$ cat src/rtl/dec_seq_pkg.sv
// Shared encodings, state type and one-hot helper for the sequencing decoder.
// Optional feature macro: DEC_SEQ_BOUNCE_EN (ping-pong scan).
package dec_seq_pkg;

    localparam int MAX_NOUT = 16;

    localparam logic [1:0] MODE_DIRECT = 2'b00;
    localparam logic [1:0] MODE_SCAN   = 2'b01;
    localparam logic [1:0] MODE_SWEEP  = 2'b10;
    localparam logic [1:0] MODE_HOLD   = 2'b11;

    typedef enum logic [2:0] {
        ST_IDLE,
        ST_DIRECT,
        ST_SCAN,
        ST_SWEEP,
        ST_HOLD
    } state_t;

    // Widest vector; callers truncate to their NOUT.
    function automatic logic [MAX_NOUT-1:0] onehot_pol(
        input logic [3:0] idx,
        input logic       active_low
    );
        logic [MAX_NOUT-1:0] v;
        v      = '0;
        v[idx] = 1'b1;
        return active_low ? ~v : v;
    endfunction

endpackage

$ cat src/rtl/dec_seq_nto2n_if.sv
// Control and output bundle of the sequencing decoder.
// Optional feature macro: DEC_SEQ_BOUNCE_EN (no effect on this bundle).
interface dec_seq_nto2n_if #(
    parameter int SEL_W   = 2,
    parameter int DWELL_W = 8
);
    localparam int NOUT = 2 ** SEL_W;

    logic               en_n;
    logic [1:0]         mode;
    logic [SEL_W-1:0]   sel;
    logic [DWELL_W-1:0] dwell;
    logic               load;
    logic [NOUT-1:0]    dout;
    logic [SEL_W-1:0]   idx;
    logic               busy;
    logic               wrap;

    modport master (
        output en_n, mode, sel, dwell, load,
        input  dout, idx, busy, wrap
    );

    modport slave (
        input  en_n, mode, sel, dwell, load,
        output dout, idx, busy, wrap
    );
endinterface

$ cat src/rtl/dec_seq_dwell_cnt.sv
// Dwell counter: counts 0..dwell, terminal count compares the live dwell value.
// Optional feature macro: DEC_SEQ_BOUNCE_EN (no effect here).
module dec_seq_dwell_cnt #(
    parameter int DWELL_W = 8
) (
    input  logic               clk,
    input  logic               rst_n,
    input  logic               clr_i,
    input  logic               en_i,
    input  logic [DWELL_W-1:0] dwell_i,
    output logic               tc_o
);
    logic [DWELL_W-1:0] cnt_q;

    // >= so a dwell shrunk below the running count still ends this step
    assign tc_o = (cnt_q >= dwell_i);

    always_ff @(posedge clk or negedge rst_n) begin
        if (!rst_n) begin
            cnt_q <= '0;
        end else if (clr_i) begin
            cnt_q <= '0;
        end else if (en_i) begin
            cnt_q <= tc_o ? '0 : cnt_q + 1'b1;
        end
    end
endmodule

$ cat src/rtl/dec_seq_nto2n.sv
// Registered N-to-2^N decoder with direct, scan, sweep and hold modes.
// Optional feature macro: DEC_SEQ_BOUNCE_EN (ping-pong scan instead of wrap).
module dec_seq_nto2n
    import dec_seq_pkg::*;
#(
    parameter int SEL_W      = 2,
    parameter int DWELL_W    = 8,
    parameter int ACTIVE_LOW = 1
) (
    input  logic            clk,
    input  logic            rst_n,
    dec_seq_nto2n_if.slave  bus
);
    localparam int               NOUT = 2 ** SEL_W;
    localparam logic [SEL_W-1:0] LAST = SEL_W'(NOUT - 1);
    localparam logic [NOUT-1:0]  OFF  = {NOUT{ACTIVE_LOW != 0}};

    state_t           state_q, state_d;
    logic [SEL_W-1:0] idx_q, idx_d, idx_step;
    logic             busy_q, busy_d;
    logic             wrap_q, wrap_d;
    logic [NOUT-1:0]  dout_q, dout_d;
    logic             cnt_clr, cnt_en, cnt_tc;
    logic             step_wrap, scan_step;

    dec_seq_dwell_cnt #(.DWELL_W(DWELL_W)) u_cnt (
        .clk     (clk),
        .rst_n   (rst_n),
        .clr_i   (cnt_clr),
        .en_i    (cnt_en),
        .dwell_i (bus.dwell),
        .tc_o    (cnt_tc)
    );

`ifdef DEC_SEQ_BOUNCE_EN
    logic dn_q, dn_d, go_up;

    always_comb begin
        go_up     = dn_q ? (idx_q == '0) : (idx_q != LAST);
        idx_step  = go_up ? idx_q + 1'b1 : idx_q - 1'b1;
        step_wrap = (idx_step == LAST) || (idx_step == '0);
        dn_d      = (idx_step == LAST) ? 1'b1 :
                    (idx_step == '0)   ? 1'b0 : !go_up;
    end

    always_ff @(posedge clk or negedge rst_n) begin
        if (!rst_n) begin
            dn_q <= 1'b0;
        end else if (scan_step) begin
            dn_q <= dn_d;
        end
    end
`else
    assign idx_step  = idx_q + 1'b1;
    assign step_wrap = (idx_q == LAST);
`endif

    always_comb begin
        state_d   = state_q;
        idx_d     = idx_q;
        busy_d    = busy_q;
        wrap_d    = 1'b0;
        dout_d    = dout_q;
        cnt_clr   = 1'b0;
        cnt_en    = 1'b0;
        scan_step = 1'b0;
        if (bus.en_n) begin
            dout_d = OFF;
        end else begin
            unique case (bus.mode)
                MODE_DIRECT: begin
                    state_d = ST_DIRECT;
                    idx_d   = bus.sel;
                end
                MODE_SCAN: begin
                    state_d = ST_SCAN;
                    if (state_q != ST_SCAN) begin
                        cnt_clr = 1'b1;
                    end else begin
                        cnt_en = 1'b1;
                        if (cnt_tc) begin
                            scan_step = 1'b1;
                            idx_d     = idx_step;
                            wrap_d    = step_wrap;
                        end
                    end
                end
                MODE_SWEEP: begin
                    if (bus.load) begin
                        state_d = ST_SWEEP;
                        idx_d   = bus.sel;
                        cnt_clr = 1'b1;
                    end else if (state_q == ST_SWEEP) begin
                        cnt_en = 1'b1;
                        if (cnt_tc && idx_q == LAST) begin
                            state_d = ST_IDLE;
                            wrap_d  = 1'b1;
                        end else if (cnt_tc) begin
                            idx_d = idx_q + 1'b1;
                        end
                    end else begin
                        state_d = ST_IDLE;
                    end
                end
                MODE_HOLD: begin
                    state_d = ST_HOLD;
                end
            endcase
            busy_d = (state_d == ST_SWEEP);
            // hold keeps whatever pattern was last driven
            if (state_d == ST_IDLE) begin
                dout_d = OFF;
            end else if (state_d != ST_HOLD) begin
                dout_d = NOUT'(onehot_pol(4'(idx_d), ACTIVE_LOW != 0));
            end
        end
    end

    always_ff @(posedge clk or negedge rst_n) begin
        if (!rst_n) begin
            state_q <= ST_IDLE;
            idx_q   <= '0;
            busy_q  <= 1'b0;
            wrap_q  <= 1'b0;
            dout_q  <= OFF;
        end else begin
            state_q <= state_d;
            idx_q   <= idx_d;
            busy_q  <= busy_d;
            wrap_q  <= wrap_d;
            dout_q  <= dout_d;
        end
    end

    assign bus.dout = dout_q;
    assign bus.idx  = idx_q;
    assign bus.busy = busy_q;
    assign bus.wrap = wrap_q;
endmodule

$ cat src/flat_wrapper.sv
// flat-port wrapper written by rule: the top's interface ports become plain ports
module dec_seq_nto2n_flat import dec_seq_pkg::*;
#(
    parameter int SEL_W      = 2,
    parameter int DWELL_W    = 8,
    parameter int ACTIVE_LOW = 1
)
  (clk, rst_n, bus_en_n, bus_mode, bus_sel, bus_dwell, bus_load, bus_dout, bus_idx, bus_busy, bus_wrap);
  dec_seq_nto2n_if #(.SEL_W(SEL_W), .DWELL_W(DWELL_W)) bus_i ();
  input  logic clk;
  input  logic rst_n;
  input wire logic [$bits(bus_i.en_n)-1:0] bus_en_n;
  input wire logic [$bits(bus_i.mode)-1:0] bus_mode;
  input wire logic [$bits(bus_i.sel)-1:0] bus_sel;
  input wire logic [$bits(bus_i.dwell)-1:0] bus_dwell;
  input wire logic [$bits(bus_i.load)-1:0] bus_load;
  output wire logic [$bits(bus_i.dout)-1:0] bus_dout;
  output wire logic [$bits(bus_i.idx)-1:0] bus_idx;
  output wire logic [$bits(bus_i.busy)-1:0] bus_busy;
  output wire logic [$bits(bus_i.wrap)-1:0] bus_wrap;
  assign bus_i.en_n = bus_en_n;
  assign bus_i.mode = bus_mode;
  assign bus_i.sel = bus_sel;
  assign bus_i.dwell = bus_dwell;
  assign bus_i.load = bus_load;
  assign bus_dout = bus_i.dout;
  assign bus_idx = bus_i.idx;
  assign bus_busy = bus_i.busy;
  assign bus_wrap = bus_i.wrap;
  dec_seq_nto2n #(.SEL_W(SEL_W), .DWELL_W(DWELL_W), .ACTIVE_LOW(ACTIVE_LOW)) u_core (.clk(clk), .rst_n(rst_n), .bus(bus_i));
endmodule
$ cat config.mk
export PLATFORM = ihp-sg13g2
export DESIGN_NAME = dec_seq_nto2n_flat
export DESIGN_NICKNAME = d
export VERILOG_FILES = /design/src/rtl/dec_seq_pkg.sv /design/src/rtl/dec_seq_nto2n_if.sv /design/src/rtl/dec_seq_dwell_cnt.sv /design/src/rtl/dec_seq_nto2n.sv /design/src/flat_wrapper.sv
export SDC_FILE = /design/constraint.sdc
export NUM_CORES = 1
export LEC_CHECK = 0
export BUFFER_PORTS_ARGS = -buffer_cell sg13g2_buf_2
export CORE_AREA = 24 24 89 92
export DETAILED_ROUTE_END_ITERATION = 8
export DIE_AREA = 0 0 113 116
export PLACE_DENSITY_LB_ADDON = 0.3
export REMOVE_ABC_BUFFERS = 1
export SYNTH_ARGS = -nofsm -noshare
export SYNTH_HDL_FRONTEND = slang
export SYNTH_SLANG_ARGS = --single-unit
$ cat constraint.sdc
create_clock -name clk -period 1.7 [get_ports clk]
set_input_delay 0.34 -clock clk [delete_from_list [all_inputs] [get_ports clk]]
set_output_delay 0.34 -clock clk [all_outputs]
set_load 0.02 [all_outputs]
-- Word-level counts from Yosys, hierarchy flattened
Cells that the tools add are included.
- bits in registers: 19
- input bits: 16
- output and inout bits: 8
- logic and storage cells: 62
- add/sub/neg operators: 2
- magnitude comparators: 3
- eq/ne operators: 8
- mux-type cells: 36
- bitwise gates (word level): 1
- reductions and logical operators: 6
- operator list (cell ; count):
    2-to-1 mux 8 bit ; 3
    2-to-1 mux 1 bit ; 14
    2-to-1 mux 2 bit ; 6
    2-to-1 mux 3 bit ; 4
    2-to-1 mux 4 bit ; 3
    one-hot mux 3 bit (4 select lines) ; 1
    adder 8 x 1 -> 8 bit (second input constant) ; 1
    greater-or-equal comparator 8 bit ; 1
    equality test 2 bit (second input constant) ; 3
    equality test 3 x 2 -> 1 bit (second input constant) ; 2
    one-hot mux 1 bit (2 select lines) ; 3
    one-hot mux 2 bit (3 select lines) ; 1
    less-than comparator 2 x 5 -> 1 bit (second input constant) ; 1
    inverter 4 bit ; 1
    logical NOT 3 bit ; 1
    inequality test 3 x 2 -> 1 bit (second input constant) ; 1
    inequality test 3 bit (second input constant) ; 1
    nonzero test 3 bit ; 1
    adder 2 x 1 -> 2 bit (second input constant) ; 1
    demux 1 bit (select 2 bit) ; 1
    equality test 2 x 1 -> 1 bit (second input constant) ; 1
    greater-or-equal comparator 2 x 1 -> 1 bit (second input constant) ; 1
    logical AND 1 bit ; 2
    logical NOT 2 bit ; 1
    nonzero test 2 bit ; 1

-- Longest topological paths before layout
- depth after elaboration: 15
- gate-level depth with buffers: 8
- depth with buffers taken out: 7

-- By module
A second synthesis with hierarchy kept.
- cells, all modules: 158
- area, all modules: 2211.6 µm²
- by module, submodules not included (module ; times used ; cells each ; area each (µm²) ; seq. area each (µm²)):
    dec_seq_nto2n ; 1 ; 88 ; 1217.3 ; 538.9
    dec_seq_dwell_cnt ; 1 ; 70 ; 994.3 ; 391.9

-- Worst setup path after synthesis
Ideal clock, no wire load.
- kind: input to register
- from: input bus_dwell[0]
- to: register u_core.dout_q[2], in the netlist u_core.bus.dout[2]
- setup time: 0.128 ns
- arrival: 1.223 ns
- required time: 1.572 ns
- setup slack: 0.349 ns
- stages: 8
- path buffers: 1
- cells stage by stage: nor2b_2 -> a221oi_1 -> a221oi_1 -> o21ai_1 -> buf_4 -> a221oi_1 -> or3_1 -> o21ai_1
- cells in the longest elaborated chain, start to end: 15
- elaborated cells between the ends (all ways): 26
- those cells by class: order compare: 3; eq/ne: 1; mux: 17; bitwise: 1; reduce/logical: 4
- RTL lines (element ; RTL line ; RTL):
    start, declared ; flat_wrapper.sv:15 ; input wire logic [$bits(bus_i.dwell)-1:0] bus_dwell;
    greater-or-equal comparator 8 bit (*) ; dec_seq_dwell_cnt.sv:16 ; assign tc_o = (cnt_q >= dwell_i);
    2-to-1 mux 2 bit / logical AND 1 bit (equally long branches) ; dec_seq_nto2n.sv:81, dec_seq_nto2n.sv:98, dec_seq_nto2n.sv:95 ;
    2-to-1 mux 2 bit ; dec_seq_nto2n.sv:95 ; if (cnt_tc && idx_q == LAST) begin
    2-to-1 mux 2 bit ; dec_seq_nto2n.sv:93 ; end else if (state_q == ST_SWEEP) begin
    2-to-1 mux 2 bit ; dec_seq_nto2n.sv:89 ; if (bus.load) begin
    one-hot mux 2 bit (3 select lines) ; dec_seq_nto2n.sv:70 ; unique case (bus.mode)
    2-to-1 mux 2 bit ; dec_seq_nto2n.sv:67 ; if (bus.en_n) begin
    less-than comparator 2 x 5 -> 1 bit (implied by the code) / greater-or-equal comparator 2 x 1 -> 1 bit (equally long branches) ; dec_seq_pkg.sv:27 ; v[idx] = 1'b1;
    logical AND 1 bit (implied by the code) ; dec_seq_pkg.sv:27 ;
    2-to-1 mux 1 bit (implied by the code) ; dec_seq_pkg.sv:27 ;
    demux 1 bit (select 2 bit) ; dec_seq_pkg.sv:27 ;
    inverter 4 bit ; dec_seq_pkg.sv:28 ; return active_low ? ~v : v;
    2-to-1 mux 4 bit ; dec_seq_nto2n.sv:113 ; end else if (state_d != ST_HOLD) begin
    2-to-1 mux 4 bit ; dec_seq_nto2n.sv:111 ; if (state_d == ST_IDLE) begin
    2-to-1 mux 4 bit ; dec_seq_nto2n.sv:67 ;
    end signal, assigned ; dec_seq_nto2n.sv:131 ; dout_q <= dout_d;
    end, declared ; dec_seq_nto2n.sv:22 ; logic [NOUT-1:0] dout_q, dout_d;
Every way passes the cells marked *; elsewhere a longest branch is shown, timed or not. The select of a mux whose other input is x is not followed.
A chain may end at the register's enable or synchronous reset.

-- Worst setup path in the final report
- from: register u_core.u_cnt.cnt_q[1]
- to: register u_core.dout_q[3], in the netlist u_core.bus.dout[3]
- cells in the longest elaborated chain, start to end: 15
- elaborated cells between the ends (all ways): 26
- those cells by class: order compare: 3; eq/ne: 1; mux: 17; bitwise: 1; reduce/logical: 4
- RTL lines (element ; RTL line ; RTL):
    start, declared ; dec_seq_dwell_cnt.sv:13 ; logic [DWELL_W-1:0] cnt_q;
    start signal, assigned ; dec_seq_dwell_cnt.sv:24 ; cnt_q <= tc_o ? '0 : cnt_q + 1'b1;
    greater-or-equal comparator 8 bit (*) ; dec_seq_dwell_cnt.sv:16 ;
    2-to-1 mux 2 bit / logical AND 1 bit (equally long branches) ; dec_seq_nto2n.sv:81, dec_seq_nto2n.sv:98, dec_seq_nto2n.sv:95 ;
    2-to-1 mux 2 bit ; dec_seq_nto2n.sv:95 ;
    2-to-1 mux 2 bit ; dec_seq_nto2n.sv:93 ;
    2-to-1 mux 2 bit ; dec_seq_nto2n.sv:89 ;
    one-hot mux 2 bit (3 select lines) ; dec_seq_nto2n.sv:70 ;
    2-to-1 mux 2 bit ; dec_seq_nto2n.sv:67 ;
    less-than comparator 2 x 5 -> 1 bit (implied by the code) / greater-or-equal comparator 2 x 1 -> 1 bit (equally long branches) ; dec_seq_pkg.sv:27 ;
    logical AND 1 bit (implied by the code) ; dec_seq_pkg.sv:27 ;
    2-to-1 mux 1 bit (implied by the code) ; dec_seq_pkg.sv:27 ;
    demux 1 bit (select 2 bit) ; dec_seq_pkg.sv:27 ;
    inverter 4 bit ; dec_seq_pkg.sv:28 ;
    2-to-1 mux 4 bit ; dec_seq_nto2n.sv:113 ;
    2-to-1 mux 4 bit ; dec_seq_nto2n.sv:111 ;
    2-to-1 mux 4 bit ; dec_seq_nto2n.sv:67 ;
Marked as above.

==> results by group <==
Critical path
  • CP bufs+invs: 2
  • Worst-path fanout max: 6
  • Worst R2R Path Depth: 8
  • CP dominant cell by count: o21ai_1
  • CP Data Required Time: 1.77 ns
  • Crit path max-delay family: compound AO/OA/AOI/OAI gates
  • Startpoint class of the critical path: flop
  • Slowest-stage cell, CP: dfrbpq_1
  • Data arrival, critical path: 1.55 ns
  • CP Cell Sequence: inv_1 -> o21ai_1 -> a221oi_1 -> o21ai_1 -> buf_1 -> nor2b_1 -> or3_1 -> o21ai_1
  • WS Path Type: flop to flop
  • Worst path depth: 8
  • Max incr delay on CP: 0.25 ns
  • Crit. End Element: flop

Detailed routing
  • WL Metal4: 215 um
  • WL Metal3: 1930 um
  • WL per Instance: 23.3 um
  • DRT iter0 DRCs: 119
  • Final ANT Viol Nets: 0
  • Vias: 1182
  • DR vias/cell: 6.22
  • Total Wirelength: 4420 um
  • WL Metal2: 2280 um
  • First drt pass iteration count: 4
  • DRC violations left: 0
  • Top Metal Used: Metal4

Placed design
  • Place WS: 0.0804 ns
  • Placed Area: 2450 um^2
  • GP Congestion: 0.522
  • Dpl hpwl: 3560 um
  • Number of I/O port buffers: 23

Hold path
  • Hold Path Depth: 2
  • Worst Hold Class: flop to flop

Clocking
  • H-tree depth: 2
  • Clock Latency Late Sink: 0.19 ns
  • Clk buf depth: 2
  • Root Buffer: buf_2
  • Post-CTS Hold Fix Bufs: 0
  • CTS tree: done
  • CTS buffer count: 5
  • Sink Count: 19
  • Post-CTS Setup Inserts: 0
  • Resize count post-CTS: 0
  • CTS clock-pin slew for the worst setup and hold paths: 0.06 ns

Floorplan
  • Starting density of the core: 53.8%
  • Width of the die: 113 um
  • Row cnt: 17
  • Die H: 116 um
  • Core area: 4160 um^2
  • Die area: 13100 um^2
  • IO Pins: 24
  • Tap Count: 0

Timing
  • Relative slew margins: 90.8%
  • Final Cycle Share: 87.3%
  • Max-slew violations: 0
  • Fin Clk Skew: 0.00686 ns
  • Minimum clock period after layout: 1.48 ns
  • Max-fanout violation count: 0
  • RSZ-0062 raised after global routing: no
  • Final hold violations: 0
  • Fmax: 674 MHz
  • Slew @ Worst Pin: 0.230 ns
  • Setup WS post-layout: 0.215 ns
  • TNS Setup: 0 ns
  • Final setup violation count: 0

Cells and area
  • Share of layout cells above drive strength 1: 17.9%
  • Final #Nets: 207
  • Ant diodes: 0
  • Most frequent cells in the layout: buf_2 (28), dfrbpq_1 (19), nand2_1 (17)
  • Syn-to-layout area delta: 11.9%
  • Fill cells: 239
  • Commonest non-fill, non-tap cell in the layout: buf_2
  • Final core utilization: 60.2%
  • Finished Cell Area: 2510 um^2

Synth
  • Ys flop type: dfrbpq_1
  • Yosys reg bits: 19
  • Post-Syn Area: 2240 um^2
  • Sequential-to-total area share from yosys stat: 41.6%
  • Post-synthesis cell count: 159
  • Avg Cell Area, Syn: 14.1 um^2
  • Synth unique cells: 29
  • Synth warn: 1

GRT
  • Vias in the first global route: 1205
  • Overall global routing resource usage: 4.94%
  • Largest net degree at the start of global routing: 9
  • First-pass GRT wire length: 7140 um
  • Initial antenna violation count: 0
  • GRT overflow: 0

Status
  • Outcome: completed

Job
  • Max-Cap Viols: 0

Pwr
  • PwrDens: 424 nW/um^2
  • Static Leakage: 113 nW
  • Peak supply drop: 3.20 mV
==> synthesized netlist by cell type (2+ instances only) <==
master	n	share of area [%]
a21oi_1	10	4.1
a22oi_1	2	0.97
or2_1	2	0.81
and2_1	3	1.2
nor2_1	16	5.2
nor2b_2	2	1.1
a21o_1	2	1.1
o21ai_1	15	6.1
nor3_1	3	1.2
nor2b_1	10	4.1
nand4_1	2	0.97
dfrbpq_1	19	42
a221oi_1	7	4.5
nand3b_1	4	2.3
nand3_1	4	1.6
inv_1	13	3.2
xnor2_1	4	2.6
nand2b_1	12	4.9
xor2_1	2	1.3
a21oi_2	2	1.3
nand2_1	17	5.5
==> cell families (layout without fill, tap and decap cells) <==
kind of cell	after synthesis	after routing	share of synthesized area, %
flops	19	19	41.6
buf+inv	16	47	4.62
xor+xnor	6	6	3.89
compound gates	38	38	18.1
simple gates	80	80	31.8
==> sequential cells by signal, summed over array words and instances, names as in the netlist <==
| signal | flops |
|---|---|
| u_core.u_cnt.cnt_q | 8 |
| u_core.bus.dout | 4 |
| u_core.state_q | 3 |
| u_core.bus.idx | 2 |
| u_core.bus.busy | 1 |
| u_core.bus.wrap | 1 |
==> metal layers <==
| metal | up-vias | GRT usage (%) |
|---|---|---|
| Metal5 | - | 0 |
| Metal4 | 0 | 0.492 |
| Metal3 | 35 | 7.75 |
| Metal2 | 524 | 11.9 |
| Metal1 | 623 | - |
==> power by group <==
group	total [mW]	switching (mW)	internal (mW)
clock	0.158	0.0976	0.0603
combinational	0.193	0.110	0.0833
sequential	0.712	0.0403	0.671
==> through the flow <==
step / std cells / hold WS (ns) / total power [mW]
floorplan: 157 / 0.263 / 0.837
global placement: 184 / 0.277 / 0.901
detailed placement: 184 / 0.278 / 0.913
CTS: 190 / 0.295 / 1.07
global route: 190 / 0.309 / 1.11
finish: 190 / 0.293 / 1.06
==> final cells by class <==
type / instances / area [um^2] / area share (%)
Clock inverter: 1 / 5.44 / 0.217
Timing Repair Buffer: 27 / 238 / 9.49
Multi-Input combinational cell: 124 / 1200 / 48.1
Inverter: 14 / 81.6 / 3.26
Sequential cell: 19 / 931 / 37.1
Clock buffer: 5 / 45.4 / 1.81
==> final timing paths <==
| kind | startpoint | to | slack, ns |
|---|---|---|---|
| min in group asynchronous | rst_n | u_core.u_cnt.cnt_q[0] | 0.34 |
| setup reg to reg | u_core.u_cnt.cnt_q[1] | u_core.bus.dout[3] | 0.22 |
| hold reg to reg | u_core.bus.dout[1] | u_core.bus.dout[1] | 0.29 |
| max in group asynchronous | rst_n | u_core.u_cnt.cnt_q[6] | 1.06 |
| setup / recovery | u_core.u_cnt.cnt_q[1] | u_core.bus.dout[3] | 0.22 |
| hold / removal | u_core.bus.dout[1] | u_core.bus.dout[1] | 0.29 |
==> worst reg2reg max path, stage delays in order, from the launching register on <==
cell and delay [ns]:
dfrbpq_1 0.25, inv_1 0.09, o21ai_1 0.16, a221oi_1 0.12, o21ai_1 0.19, buf_1 0.17, nor2b_1 0.16, or3_1 0.14
o21ai_1 0.09
Note: power is estimated with default switching activity, not from simulation.
